==> src/rtl/seg_display_ctrl.sv <==
// Registered NDIG-digit 7-segment driver: hex or decimal (serial double-dabble) with LZ blanking and overflow.
// Optional blink gating is enabled by defining SEG_DISPLAY_CTRL_BLINK_EN.
module seg_display_ctrl #(
   parameter int NDIG     = 6,
   parameter int WIDTH    = 20,
   parameter int LZ_BLANK = 1
`ifdef SEG_DISPLAY_CTRL_BLINK_EN
   , parameter int BLINK_DIV = 25_000_000
`endif
) (
   input  logic              CLK,
   input  logic              RST,
   input  logic [WIDTH-1:0]  VALUE,
   input  logic              LOAD,
   input  logic              DEC_MODE,
   input  logic [NDIG-1:0]   DP,
`ifdef SEG_DISPLAY_CTRL_BLINK_EN
   input  logic              BLINK,
`endif
   output logic              BUSY,
   output logic [8*NDIG-1:0] HEX_OUT,
   output logic [1:0]        DBG_STATE
);

   // Handshake: LOAD is a request sampled only while BUSY=0; BUSY=1 from the capture
   // edge until the edge that registers the new display. Requests while busy are dropped.

   localparam int BW = 4 * (NDIG + 1);
   localparam int CW = $clog2(WIDTH + 1);
   localparam int EW = 4 * NDIG + WIDTH;

   typedef enum logic [1:0] {
      S_IDLE   = 2'd0,
      S_SHIFT  = 2'd1,
      S_FORMAT = 2'd2
   } state_t;

   state_t              state_q, state_d;
   logic [WIDTH-1:0]    val_q, val_d;
   logic                dec_q, dec_d;
   logic [NDIG-1:0]     dp_q, dp_d;
   logic [BW-1:0]       bcd_q, bcd_d;
   logic                ovf_q, ovf_d;
   logic [CW-1:0]       cnt_q, cnt_d;
   logic [8*NDIG-1:0]   hex_q, hex_d;
   logic [BW-1:0]       adj;
   logic [EW-1:0]       ext;
   logic [8*NDIG-1:0]   fmt;
   logic                ovf;
   logic                lead;
   logic [3:0]          nib;

   function automatic logic [6:0] seg7(input logic [3:0] n);
      case (n)
         4'h0: seg7 = 7'h40;  4'h1: seg7 = 7'h79;  4'h2: seg7 = 7'h24;  4'h3: seg7 = 7'h30;
         4'h4: seg7 = 7'h19;  4'h5: seg7 = 7'h12;  4'h6: seg7 = 7'h02;  4'h7: seg7 = 7'h78;
         4'h8: seg7 = 7'h00;  4'h9: seg7 = 7'h10;  4'hA: seg7 = 7'h08;  4'hB: seg7 = 7'h03;
         4'hC: seg7 = 7'h46;  4'hD: seg7 = 7'h21;  4'hE: seg7 = 7'h06;  default: seg7 = 7'h0E;
      endcase
   endfunction

   always_comb begin
      adj = bcd_q;
      for (int n = 0; n < NDIG + 1; n++) begin
         if (bcd_q[4*n +: 4] >= 4'd5) adj[4*n +: 4] = bcd_q[4*n +: 4] + 4'd3;
      end
   end

   assign ext = {{(4*NDIG){1'b0}}, val_q};

   // A bit pushed out of the top BCD nibble is sticky overflow, so narrow NDIG never wraps.
   always_comb begin
      fmt  = '1;
      lead = 1'b1;
      nib  = 4'd0;
      if (dec_q) ovf = ovf_q | (bcd_q[BW-1 -: 4] != 4'd0);
      else       ovf = ((ext >> (4*NDIG)) != '0);
      for (int i = NDIG - 1; i >= 0; i--) begin
         nib  = dec_q ? bcd_q[4*i +: 4] : ext[4*i +: 4];
         lead = lead & (nib == 4'd0) & ~dp_q[i];
         if (ovf)                                 fmt[8*i +: 8] = 8'hBF;
         else if (LZ_BLANK != 0 && lead && i != 0) fmt[8*i +: 8] = {~dp_q[i], 7'h7F};
         else                                     fmt[8*i +: 8] = {~dp_q[i], seg7(nib)};
      end
   end

   always_comb begin
      state_d = state_q;
      val_d   = val_q;
      dec_d   = dec_q;
      dp_d    = dp_q;
      bcd_d   = bcd_q;
      ovf_d   = ovf_q;
      cnt_d   = cnt_q;
      hex_d   = hex_q;
      case (state_q)
         S_IDLE: begin
            if (LOAD) begin
               val_d   = VALUE;
               dec_d   = DEC_MODE;
               dp_d    = DP;
               bcd_d   = '0;
               ovf_d   = 1'b0;
               cnt_d   = '0;
               state_d = DEC_MODE ? S_SHIFT : S_FORMAT;
            end
         end
         S_SHIFT: begin
            bcd_d = {adj[BW-2:0], val_q[WIDTH-1]};
            val_d = val_q << 1;
            ovf_d = ovf_q | adj[BW-1];
            cnt_d = cnt_q + 1'b1;
            if (cnt_q == CW'(WIDTH - 1)) state_d = S_FORMAT;
         end
         S_FORMAT: begin
            hex_d   = fmt;
            state_d = S_IDLE;
         end
         default: state_d = S_IDLE;
      endcase
   end

   always_ff @(posedge CLK) begin
      if (RST) begin
         state_q <= S_IDLE;
         val_q   <= '0;
         dec_q   <= 1'b0;
         dp_q    <= '0;
         bcd_q   <= '0;
         ovf_q   <= 1'b0;
         cnt_q   <= '0;
         hex_q   <= '1;
      end else begin
         state_q <= state_d;
         val_q   <= val_d;
         dec_q   <= dec_d;
         dp_q    <= dp_d;
         bcd_q   <= bcd_d;
         ovf_q   <= ovf_d;
         cnt_q   <= cnt_d;
         hex_q   <= hex_d;
      end
   end

   assign BUSY      = (state_q != S_IDLE);
   assign DBG_STATE = state_q;

`ifdef SEG_DISPLAY_CTRL_BLINK_EN
   localparam int DW = (BLINK_DIV > 1) ? $clog2(BLINK_DIV) : 1;

   logic [DW-1:0] div_q;
   logic          phase_q;

   always_ff @(posedge CLK) begin
      if (RST) begin
         div_q   <= '0;
         phase_q <= 1'b1;
      end else if (div_q == DW'(BLINK_DIV - 1)) begin
         div_q   <= '0;
         phase_q <= ~phase_q;
      end else begin
         div_q   <= div_q + 1'b1;
      end
   end

   // Blanking is applied after the register so the held display survives the off phase.
   assign HEX_OUT = (BLINK && !phase_q) ? '1 : hex_q;
`else
   assign HEX_OUT = hex_q;
`endif

endmodule

==> config.mk <==
export PLATFORM = ihp-sg13g2
export DESIGN_NAME = seg_display_ctrl
export DESIGN_NICKNAME = d
export VERILOG_FILES = /design/src/rtl/seg_display_ctrl.sv
export SDC_FILE = /design/constraint.sdc
export NUM_CORES = 1
export LEC_CHECK = 0
export BUFFER_PORTS_ARGS = -buffer_cell sg13g2_buf_2
export CAP_MARGIN = 20
export CORE_MARGIN = 20
export CORE_UTILIZATION = 30
export DETAILED_ROUTE_END_ITERATION = 8
export PLACE_DENSITY_LB_ADDON = 0.3
export SYNTH_ARGS = -nofsm -noshare
export SYNTH_HDL_FRONTEND = slang
export SYNTH_SLANG_ARGS = --single-unit
==> constraint.sdc <==
create_clock -name CLK -period 3.2 [get_ports CLK]
set_clock_uncertainty 0.15 [all_clocks]
set_input_delay 0.16 -clock CLK [delete_from_list [all_inputs] [get_ports CLK]]
set_output_delay 0.16 -clock CLK [all_outputs]
set_load 0.1 [all_outputs]
==> ihp-sg13g2_excerpts/config.mk <==
# From ihp-sg13g2/config.mk (excerpt)
# A value set with ?= is a default, which the design's own settings replace.
export DONT_USE_CELLS += \
sg13g2_lgcp_1 \
sg13g2_sighold \
sg13g2_slgcp_1 \
sg13g2_dfrbp_2
export IO_PLACER_V ?= Metal2
export IO_PLACER_H ?= Metal3
export CORE_MARGIN ?= 17.5
export PLACE_DENSITY ?= 0.65
export MIN_ROUTING_LAYER    ?= Metal2
export MAX_ROUTING_LAYER    ?= Metal5
==> ihp-sg13g2_excerpts/tech.lef <==
# From ihp-sg13g2/lef/sg13g2_tech.lef (excerpt)
LAYER Metal1
  TYPE ROUTING ;
  DIRECTION HORIZONTAL ;
  PITCH 0.42 ;
  WIDTH 0.16 ;
END Metal1
LAYER Metal2
  TYPE ROUTING ;
  DIRECTION VERTICAL ;
  PITCH 0.48 ;
  WIDTH 0.20 ;
END Metal2
LAYER Metal3
  TYPE ROUTING ;
  DIRECTION HORIZONTAL ;
  PITCH 0.42 ;
  WIDTH 0.20 ;
END Metal3
LAYER Metal4
  TYPE ROUTING ;
  DIRECTION VERTICAL ;
  PITCH 0.48 ;
  WIDTH 0.20 ;
END Metal4
LAYER Metal5
  TYPE ROUTING ;
  DIRECTION HORIZONTAL ;
  PITCH 0.42 ;
  WIDTH 0.20 ;
END Metal5
# From ihp-sg13g2/lef/sg13g2_stdcell.lef (excerpt)
SITE CoreSite
  CLASS CORE ;
  SIZE 0.48 BY 3.78 ;
END CoreSite
==> ihp-sg13g2_excerpts/setRC.tcl <==
# From ihp-sg13g2/setRC.tcl (excerpt)
# Resistance in kohm and capacitance in pF, per um of wire. Final timing uses extracted values instead.
set_layer_rc -layer Metal2 -resistance 2.53519E-03 -capacitance 1.69121E-04
set_layer_rc -layer Metal3 -resistance 1.54329E-03 -capacitance 1.82832E-04
set_layer_rc -layer Metal4 -resistance 6.31424E-04 -capacitance 1.66454E-04
set_layer_rc -layer Metal5 -resistance 6.84051E-04 -capacitance 8.57431E-05
set_wire_rc -signal -resistance 2.07259E-03 -capacitance 1.73072E-04
set_wire_rc -clock -resistance 2.48603E-03 -capacitance 1.44812E-04
==> ihp-sg13g2_excerpts/cells.lib <==
/* An excerpt, not the whole library; the values are those that the flow read. Cells: for some kinds
   of gate, the type with the most instances after synthesis of the first run. Some cells of the
   worst setup path after layout of the first run are included. Some of that path's arcs have their
   delay table, with only the index points near the path's slews and loads. Of an arc's conditions,
   only those that set its delay on the path are kept. Other cells, attributes and tables are
   omitted. */
/* ihp-sg13g2/lib/sg13g2_stdcell_typ_1p20V_25C.lib */
library (sg13g2_stdcell_typ_1p20V_25C) {
  delay_model : table_lookup;
  capacitive_load_unit (1,pf);
  leakage_power_unit : "1pW";
  time_unit : "1ns";
  voltage_unit : "1V";
  nom_temperature : 25;
  nom_voltage : 1.2;
  operating_conditions (sg13g2_stdcell_typ_1p20V_25C) {
    process : 1;
    temperature : 25;
    voltage : 1.2;
  }
  lu_table_template (TIMING_DELAY_7x7ds1) {
    variable_1 : input_net_transition;
    variable_2 : total_output_net_capacitance;
  }
  cell (sg13g2_a21oi_1) {
    area : 9.072;
    cell_leakage_power : 114.477;
    pin (Y) {
      direction : "output";
      function : "!((A1*A2)+B1)";
    }
    pin (A1) {
      direction : "input";
      capacitance : 0.00301392;
    }
    pin (A2) {
      direction : "input";
      capacitance : 0.00304949;
    }
    pin (B1) {
      direction : "input";
      capacitance : 0.00287829;
    }
  }
  cell (sg13g2_a221oi_1) {
    area : 14.5152;
    pin (Y) {
      direction : "output";
      function : "!((A1*A2)+(B1*B2)+C1)";
      timing () {
        related_pin : "B1";
        timing_sense : negative_unate;
        timing_type : combinational;
        when : "(A1 * !A2 * B2 * !C1)";
        cell_fall (TIMING_DELAY_7x7ds1) {
          index_1 ("0.0186, 0.0966, 0.174");
          index_2 ("0.001, 0.0234");
          values ( \
            "0.0456987, 0.140543", \
            "0.0772352, 0.182867", \
            "0.0973099, 0.22022" \
          );
        }
      }
    }
    pin (A1) {
      direction : "input";
      capacitance : 0.00296655;
    }
    pin (A2) {
      direction : "input";
      capacitance : 0.00300247;
    }
    pin (B1) {
      direction : "input";
      capacitance : 0.00292453;
    }
    pin (B2) {
      direction : "input";
      capacitance : 0.00302059;
    }
    pin (C1) {
      direction : "input";
      capacitance : 0.0028559;
    }
  }
  cell (sg13g2_buf_1) {
    area : 7.2576;
    pin (X) {
      direction : "output";
      function : "A";
      timing () {
        related_pin : "A";
        timing_sense : positive_unate;
        timing_type : combinational;
        cell_fall (TIMING_DELAY_7x7ds1) {
          index_1 ("0.0186, 0.0966");
          index_2 ("0.0234, 0.039");
          values ( \
            "0.107891, 0.142774", \
            "0.142136, 0.177085" \
          );
        }
      }
    }
    pin (A) {
      direction : "input";
      capacitance : 0.00226339;
    }
  }
  cell (sg13g2_dfrbpq_1) {
    area : 48.9888;
    cell_leakage_power : 510.516;
    pin (Q) {
      direction : "output";
      function : "IQ";
      timing () {
        related_pin : "CLK";
        timing_sense : non_unate;
        timing_type : rising_edge;
        cell_rise (TIMING_DELAY_7x7ds1) {
          index_1 ("0.0186, 0.0966");
          index_2 ("0.0234, 0.039, 0.0648");
          values ( \
            "0.221556, 0.264872, 0.336742", \
            "0.259702, 0.303134, 0.374646" \
          );
        }
      }
    }
    pin (CLK) {
      direction : "input";
      capacitance : 0.00276968;
    }
    pin (D) {
      direction : "input";
      capacitance : 0.00141962;
    }
    pin (RESET_B) {
      direction : "input";
      capacitance : 0.00508666;
    }
    ff (IQ,IQN) {
      clear : "RESET_B'";
      clocked_on : "CLK";
      next_state : "D";
    }
  }
  cell (sg13g2_mux2_1) {
    area : 18.144;
    pin (X) {
      direction : "output";
      function : "(!S*A0)+(S*A1)";
      timing () {
        related_pin : "S";
        timing_sense : negative_unate;
        timing_type : combinational;
        when : "(A0 * !A1)";
        cell_fall (TIMING_DELAY_7x7ds1) {
          index_1 ("0.0966, 0.174");
          index_2 ("0.001, 0.0234");
          values ( \
            "0.171992, 0.237997", \
            "0.193266, 0.259153" \
          );
        }
      }
    }
    pin (A0) {
      direction : "input";
      capacitance : 0.00278055;
    }
    pin (A1) {
      direction : "input";
      capacitance : 0.00288461;
    }
    pin (S) {
      direction : "input";
      capacitance : 0.00505031;
    }
  }
  cell (sg13g2_nand2_1) {
    area : 7.2576;
    cell_leakage_power : 81.2456;
    pin (Y) {
      direction : "output";
      function : "!(A*B)";
    }
    pin (A) {
      direction : "input";
      capacitance : 0.00288593;
    }
    pin (B) {
      direction : "input";
      capacitance : 0.00297812;
    }
  }
  cell (sg13g2_nor2_1) {
    area : 7.2576;
    cell_leakage_power : 82.9235;
    pin (Y) {
      direction : "output";
      function : "!(A+B)";
    }
    pin (A) {
      direction : "input";
      capacitance : 0.00304068;
    }
    pin (B) {
      direction : "input";
      capacitance : 0.00291906;
    }
  }
  cell (sg13g2_o21ai_1) {
    area : 9.072;
    cell_leakage_power : 126.64;
    pin (Y) {
      direction : "output";
      function : "!((A1+A2)*B1)";
      timing () {
        related_pin : "A2";
        timing_sense : negative_unate;
        timing_type : combinational;
        cell_rise (TIMING_DELAY_7x7ds1) {
          index_1 ("0.0186, 0.0966");
          index_2 ("0.001, 0.0234");
          values ( \
            "0.0584838, 0.216364", \
            "0.0878974, 0.251992" \
          );
        }
      }
    }
    pin (A1) {
      direction : "input";
      capacitance : 0.00337155;
    }
    pin (A2) {
      direction : "input";
      capacitance : 0.0033406;
    }
    pin (B1) {
      direction : "input";
      capacitance : 0.00320963;
    }
  }
  cell (sg13g2_or2_1) {
    area : 9.072;
    pin (X) {
      direction : "output";
      function : "(A+B)";
      timing () {
        related_pin : "A";
        timing_sense : positive_unate;
        timing_type : combinational;
        cell_fall (TIMING_DELAY_7x7ds1) {
          index_1 ("0.0966, 0.174");
          index_2 ("0.001, 0.0234");
          values ( \
            "0.122088, 0.187558", \
            "0.142595, 0.209748" \
          );
        }
      }
    }
    pin (A) {
      direction : "input";
      capacitance : 0.00246875;
    }
    pin (B) {
      direction : "input";
      capacitance : 0.00229712;
    }
  }
}
The excerpt's cells in the synthesized netlist of the first run
Cells by type
  dfrbpq_1: count 111, total area 5437.8 um^2
  a21oi_1: count 101, total area 916.3 um^2
  nor2_1: count 95, total area 689.5 um^2
  nand2_1: count 94, total area 682.2 um^2
  o21ai_1: count 71, total area 644.1 um^2
  buf_1: count 49, total area 355.6 um^2
  mux2_1: count 24, total area 435.5 um^2
  a221oi_1: count 10, total area 145.2 um^2
  or2_1: count 8, total area 72.6 um^2
  other types (25): count 302, total area 3090.9 um^2
  total: count 865, total area 12469.5 um^2

Worst setup path after layout of the first run, arc by arc
With extracted wires. A load is pins plus wire; the timer also models wire resistance, so a delay can differ from the table's value at that load.
Launch
  kind: reg-to-reg
  launch clock arrival: 0.2961 ns
Arcs
  dfrbpq_1: pins CLK to Q, edge in and out rise to rise, input wire delay 0.0000 ns, input slew 0.0296 ns, fanout 7, load 0.0339 pF, arc delay 0.2559 ns
  buf_1: pins A to X, edge in and out rise to rise, input wire delay 0.0004 ns, input slew 0.1429 ns, fanout 6, load 0.0276 pF, arc delay 0.1734 ns
  buf_1: pins A to X, edge in and out rise to rise, input wire delay 0.0006 ns, input slew 0.1188 ns, fanout 7, load 0.0359 pF, arc delay 0.1901 ns
  buf_1: pins A to X, edge in and out rise to rise, input wire delay 0.0004 ns, input slew 0.1519 ns, fanout 5, load 0.0248 pF, arc delay 0.1683 ns
  buf_1: pins A to X, edge in and out rise to rise, input wire delay 0.0001 ns, input slew 0.1076 ns, fanout 8, load 0.0388 pF, arc delay 0.1950 ns
  mux2_1: pins S to X, edge in and out rise to fall, input wire delay 0.0006 ns, input slew 0.1633 ns, fanout 4, load 0.0140 pF, arc delay 0.2285 ns
  buf_1: pins A to X, edge in and out fall to fall, input wire delay 0.0001 ns, input slew 0.0677 ns, fanout 8, load 0.0335 pF, arc delay 0.1518 ns
  or2_1: pins A to X, edge in and out fall to fall, input wire delay 0.0002 ns, input slew 0.1094 ns, fanout 2, load 0.0099 pF, arc delay 0.1515 ns
  o21ai_1: pins A2 to Y, edge in and out fall to rise, input wire delay 0.0001 ns, input slew 0.0474 ns, fanout 1, load 0.0042 pF, arc delay 0.0923 ns
  a221oi_1: pins B1 to Y, edge in and out rise to fall, input wire delay 0.0000 ns, input slew 0.0908 ns, fanout 1, load 0.0045 pF, arc delay 0.0913 ns
  a22oi_1: pins B2 to Y, edge in and out fall to rise, input wire delay 0.0000 ns, input slew 0.0938 ns, fanout 1, load 0.0023 pF, arc delay 0.0837 ns
End of the path
  data arrival time: 2.0805 ns
  required time: 3.2314 ns
  setup slack: 1.1509 ns

==> results.py, run 1 <==
metrics = {
    "place": {
        "dpl_cell_area_um2": 13710,
        "dp_hpwl_mm": 20.64,
        "place_congestion": 0.4797,
        "port_buffers": 80,
    },
    "critical_path": {
        "worst_ep_required_time_ns": 3.23,
        "crit_type": "reg2reg",
        "critPathLaunchType": "flip-flop",
        "critPathMaxFanout": 8,
        "crit_arrival_ns": 2.08,
        "reg2reg_depth": 10,
        "end_kind": "flip-flop",
    },
    "route": {
        "wl_mm": 26.17,
        "drc": 0,
        "vias": 6264,
        "drtIter0Drc": 341,
        "first_pass_iters": 4,
        "avgViaCountPerCell": 5.731,
        "wl_per_cell_um": 23.94,
        "drtAntennaViolNets": 0,
    },
    "die": {
        "start_util_pct": 30.59,
        "fp.dieW_um": 243.9,
        "design.die.area_um2": 59480,
        "ios": 81,
        "taps": 0,
        "core_um2": 40770,
        "placementRows": 53,
        "die_y_um": 243.9,
    },
    "sta": {
        "setup_violations": 0,
        "fmax_mhz": 488.0,
        "fin_setup_tns_ns": 0,
        "drv_fanout": 1,
        "max-slew-margin-rel_pct": 80.61,
        "max_slew.worst_pin.slew_ns": 0.4862,
        "whs_ns": 0.01504,
        "finalMaxSlewViolations": 0,
        "rsz0062_at_grt": "false",
        "finalCriticalPeriod_ns": 2.049,
        "hold_viol": 0,
        "period_share_pct": 64.03,
    },
    "cts": {
        "cts_buffer_depth": 2,
        "clkTransAtPathRegs_ns": 0.03,
        "cts-htree-levels": 4,
        "cts_tree": "done",
        "postCtsSetupBuffers": 0,
        "cts_sinks": 111,
        "cts_buffers": 17,
        "worstSkewPairLatency_ns": 0.31,
        "cts-root-buf": "buf_8",
    },
    "logic_synthesis": {
        "ys_ff_latch": 111,
        "ys_warn_count": 1,
        "avgSynthCellArea_um2": 14.42,
        "syn_area_um2": 12470,
        "synth_cell_types": 34,
        "yosysSeqAreaShare_pct": 43.61,
        "ys.flop_type": "dfrbpq_1",
        "syn-instance-count": 865,
    },
    "grt": {
        "grt_use_total_pct": 5.950,
        "use_metal2_pct": 14.55,
        "grt_overflow": 0,
        "antenna_found_initial": 0,
        "metal4_usage_pct": 0.1038,
        "grt_use_metal3_pct": 9.661,
        "grt_max_degree": 17,
        "grt_pass1_vias": 6317,
        "grt_busiest_layer": "Metal2",
        "grt_pass1_wl_mm": 40.84,
    },
    "outcome": {
        "violations": "fanout limit",
        "status": "finished with violations",
    },
    "final_layout": {
        "drive_above_1_share_pct": 9.973,
        "antenna_cells": 0,
        "stdcell_area_um2": 14940,
        "final_cell_mix": "111 x dfrbpq_1, 111 x tiehi, 101 x a21oi_1, 95 x nor2_1, 94 x nand2_1",
        "num-nets-final": 1124,
        "fillers": 2703,
        "area_growth_pct": 19.78,
    },
    "power": {
        "peakVddDrop_uv": 4897,
        "p_total_uw": 3591,
        "power_leakage_uw": 1.669,
        "pwr_density_cell_nw_per_um2": 240.4,
    },
    "job": {
        "maxCapViolCount": 0,
    },
    "worst_hold_path": {
        "whs_path_depth": 4,
        "hold_path_class": "in2reg",
    },
}
[area by class of cell]
class                   instances  area [µm²]  area share, %
clock inverters                 1       5.443        0.03643
multi-input cells             619        5917          39.60
inverters                      45       244.9          1.640
clock buffers                  17       749.3          5.016
tie cells                     111       805.6          5.392
repair buffers                189        1780          11.91
flip-flops and latches        111        5438          36.40
[layer usage]
metal   share of wire, %  vias up  wire length (µm)
Metal5             0.038        -                10
Metal4               1.8        5               467
Metal3                45       59             11900
Metal2                53     2807             13790
Metal1                 -     3393                 -
[state kept, by name, indices dropped and copies added (netlist names)]
| name | cells |
|---|---|
| HEX_OUT | 48 |
| bcd_q | 28 |
| val_q | 20 |
| dp_q | 6 |
| cnt_q | 5 |
| DBG_STATE | 2 |
| dec_q | 1 |
| ovf_q | 1 |
[repair_timing]
action                                 in CTS  in global routing
gates resized for setup                     0                  0
hold buffers                               27                  2
endpoints found under the hold margin      31                  2
setup endpoints to repair                   0                  0
[worst paths after layout]
check | to | start | slack, ns
max | HEX_OUT[19] | dec_q | 1.15
min | dp_q[2] | LOAD | 0.02
max reg2reg | HEX_OUT[19] | dec_q | 1.15
min reg2reg | HEX_OUT[3] | HEX_OUT[3] | 0.14
[synthesized netlist by cell type, types with 18 or more instances]
master    count  area [µm²]
a22oi_1      71       770.3
inv_1        45       244.9
and2_1       18       163.3
buf_1        49       355.6
nor2b_1      20       181.4
o21ai_1      71       644.1
nor2_1       95       689.5
nor3_1       19       172.4
nand3_1      20       181.4
nand2_1      94       682.2
buf_2        26       235.9
mux2_1       24       435.5
a21oi_1     101       916.3
dfrbpq_1    111        5438
[logic make-up (layout without fill, tap and decap cells)]
family / after synthesis / count (layout) / synth area share (%)
XOR/XNOR: 18 / 18 / 2.095
flip-flops: 111 / 111 / 43.61
other: 1 / 111 / 0.05820
buffers and inverters: 134 / 252 / 8.905
multiplexers: 24 / 24 / 3.492
AND/OR/NAND/NOR: 311 / 311 / 20.62
AO/OA/AOI/OAI: 266 / 266 / 21.22
[report_power, final]
group / internal [µW] / switching [µW]
Sequential: 1880 / 38.8
Clock: 750 / 397
Combinational: 165 / 355
[metrics by stage]
stage,cells,utilization (%),setup slack (ns)
floorplan,975,-,1.674
global placement,1046,33.63,1.204
detailed placement,1046,33.63,1.156
CTS,1091,36.56,1.164
global route,1093,36.64,1.045
finish,1093,36.64,1.151
[worst max-delay path, cell delays in order, from the launching register on]
cell and delay [ns]:
dfrbpq_1 0.26, buf_1 0.17, buf_1 0.19, buf_1 0.17
buf_1 0.19, mux2_1 0.23, buf_1 0.15, or2_1 0.15
o21ai_1 0.09, a221oi_1 0.09, a22oi_1 0.08
No activity file was read; power rests on OpenSTA's default activity.
==> run 2, diff against run 1 <==
clock period = 2 ns   (was 3.2 ns; I/O delays follow)
==> results.py, run 2 (same netlist as run 1, synthesis figures left out) <==
metrics = {
    "cts": {
        "clkTransAtPathRegs_ns": 0.03,
        "cts_buffers": 17,
        "cts_tree": "done",
        "cts-root-buf": "buf_8",
        "postCtsSetupBuffers": 0,
        "worstSkewPairLatency_ns": 0.31,
        "cts_buffer_depth": 2,
        "cts_sinks": 111,
        "cts-htree-levels": 4,
    },
    "sta": {
        "drv_fanout": 1,
        "max_slew.worst_pin.slew_ns": 0.3906,
        "finalCriticalPeriod_ns": 1.697,
        "rsz0062_at_grt": "false",
        "whs_ns": 0.1349,
        "finalMaxSlewViolations": 0,
        "fmax_mhz": 589.1,
        "max-slew-margin-rel_pct": 84.42,
        "setup_violations": 0,
        "finalWorstSetupSlack_ns": 0.3025,
        "hold_viol": 0,
        "period_share_pct": 84.87,
        "fin_setup_tns_ns": 0,
    },
    "die": {
        "placementRows": 53,
        "taps": 0,
        "ios": 81,
        "start_util_pct": 30.59,
        "core_um2": 40770,
        "die_y_um": 243.9,
        "design.die.area_um2": 59480,
        "fp.dieW_um": 243.9,
    },
    "place": {
        "dp_hpwl_mm": 20.66,
        "port_buffers": 80,
        "place_ws_ns": 0.3136,
        "place_congestion": 0.4801,
    },
    "critical_path": {
        "r2r_start": "dec_q",
        "ff2ff_setup_slack_ns": 0.30,
        "end_kind": "flip-flop",
        "worst_ep_required_time_ns": 2.01,
        "path_cells": "buf_1 > buf_2 > mux2_1 > or2_1 > nor4_1 > a21oi_2 > a22oi_1",
        "r2r_end": "HEX_OUT[8]",
        "max_stage_delay_ns": 0.25,
        "reg2reg_depth": 7,
        "critical_path.startpoint": "dec_q",
        "slowest_stage": "dfrbpq_1",
        "critPathMaxFanout": 8,
        "crit_type": "reg2reg",
        "crit_path_end": "HEX_OUT[8]",
        "crit_arrival_ns": 1.71,
        "critPathLaunchType": "flip-flop",
    },
    "grt": {
        "grt_use_total_pct": 6.012,
        "grt_pass1_vias": 6528,
        "antenna_found_initial": 0,
        "grt_max_degree": 17,
        "grt_pass1_wl_mm": 41.56,
        "grt_overflow": 0,
    },
    "final_layout": {
        "antenna_cells": 0,
        "drive_above_1_share_pct": 10.38,
        "seqCellArea_um2": 5438,
        "area_growth_pct": 21.08,
        "multi_input_comb_area_um2": 5917,
        "largest_register_ffs": 48,
        "final_cell_mix": "111 x dfrbpq_1, 111 x tiehi, 101 x a21oi_1, 95 x nor2_1, 94 x nand2_1",
        "fillers": 2691,
        "num-nets-final": 1139,
    },
    "route": {
        "wl_per_cell_um": 23.85,
        "drtIter0Drc": 305,
        "vias": 6382,
        "avgViaCountPerCell": 5.760,
        "drc": 0,
        "first_pass_iters": 4,
        "wl_mm": 26.43,
        "drtAntennaViolNets": 0,
    },
    "worst_hold_path": {
        "whs_path_depth": 2,
        "hold_path_class": "reg2reg",
    },
    "power": {
        "pwr_density_cell_nw_per_um2": 381.1,
        "peakVddDrop_uv": 5718,
        "power_leakage_uw": 1.658,
    },
    "outcome": {
        "status": "finished with violations",
        "violations": "fanout limit",
    },
    "job": {
        "maxCapViolCount": 0,
    },
}
run 2: metal layers:
metal	track usage (%)	part of all wire (%)	routed length, µm	vias to the layer above
Metal5	0	0	0	-
Metal1	-	-	-	3441
Metal2	14.72	52	13810	2871
Metal3	9.824	46	12070	70
Metal4	0	2.1	552	0
run 2: per-stage QoR:
stage                     util [%]  power, µW  cells  cell area (µm²)
after global placement       33.86       3909   1057            13810
after detailed placement     33.86       3913   1057            13810
after global routing         37.04       5978   1108            15100
after floorplan                  -       3716    975            13270
after CTS                    37.04       5807   1108            15100
final                        37.04       5755   1108            15100
run 2: critical path: cells and delay by family (launching register included):
family / cells / cell delay, ns
flip-flops: 1 / 0.25
multiplexers: 1 / 0.23
AND/OR/NAND/NOR: 2 / 0.31
buffers and inverters: 2 / 0.35
AO/OA/AOI/OAI: 2 / 0.27
run 2: where the power goes:
group | internal (µW) | switching, µW
clock | 1200 | 628
sequential | 3010 | 60.7
combinational | 275 | 575
run 2: worst min path at each step:
| stage | from | endpoint | slack [ns] |
|---|---|---|---|
| final | HEX_OUT[3] | HEX_OUT[3] | 0.13 |
| after global routing | HEX_OUT[3] | HEX_OUT[3] | 0.16 |
| after CTS | HEX_OUT[3] | HEX_OUT[3] | 0.14 |
| after detailed placement | DP[4] | dp_q[4] | 0.13 |
| after global placement | DP[5] | dp_q[5] | 0.13 |
| after floorplan | DP[0] | dp_q[0] | 0.06 |
run 2: area by class of cell:
cell class | instances | share of cell area (%)
tie | 111 | 5.335
clock buffer | 17 | 4.962
sequential | 111 | 36.01
inverter | 45 | 1.622
timing repair buffer | 204 | 12.86
multi-input combinational | 619 | 39.18
clock inverter | 1 | 0.03604
run 2: repair_timing:
| action | CTS | global route |
|---|---|---|
| hold endpoints to repair | 34 | 0 |
| hold buffers | 33 | 0 |
| resized for setup | 0 | 0 |
| setup endpoints to repair | 0 | 0 |
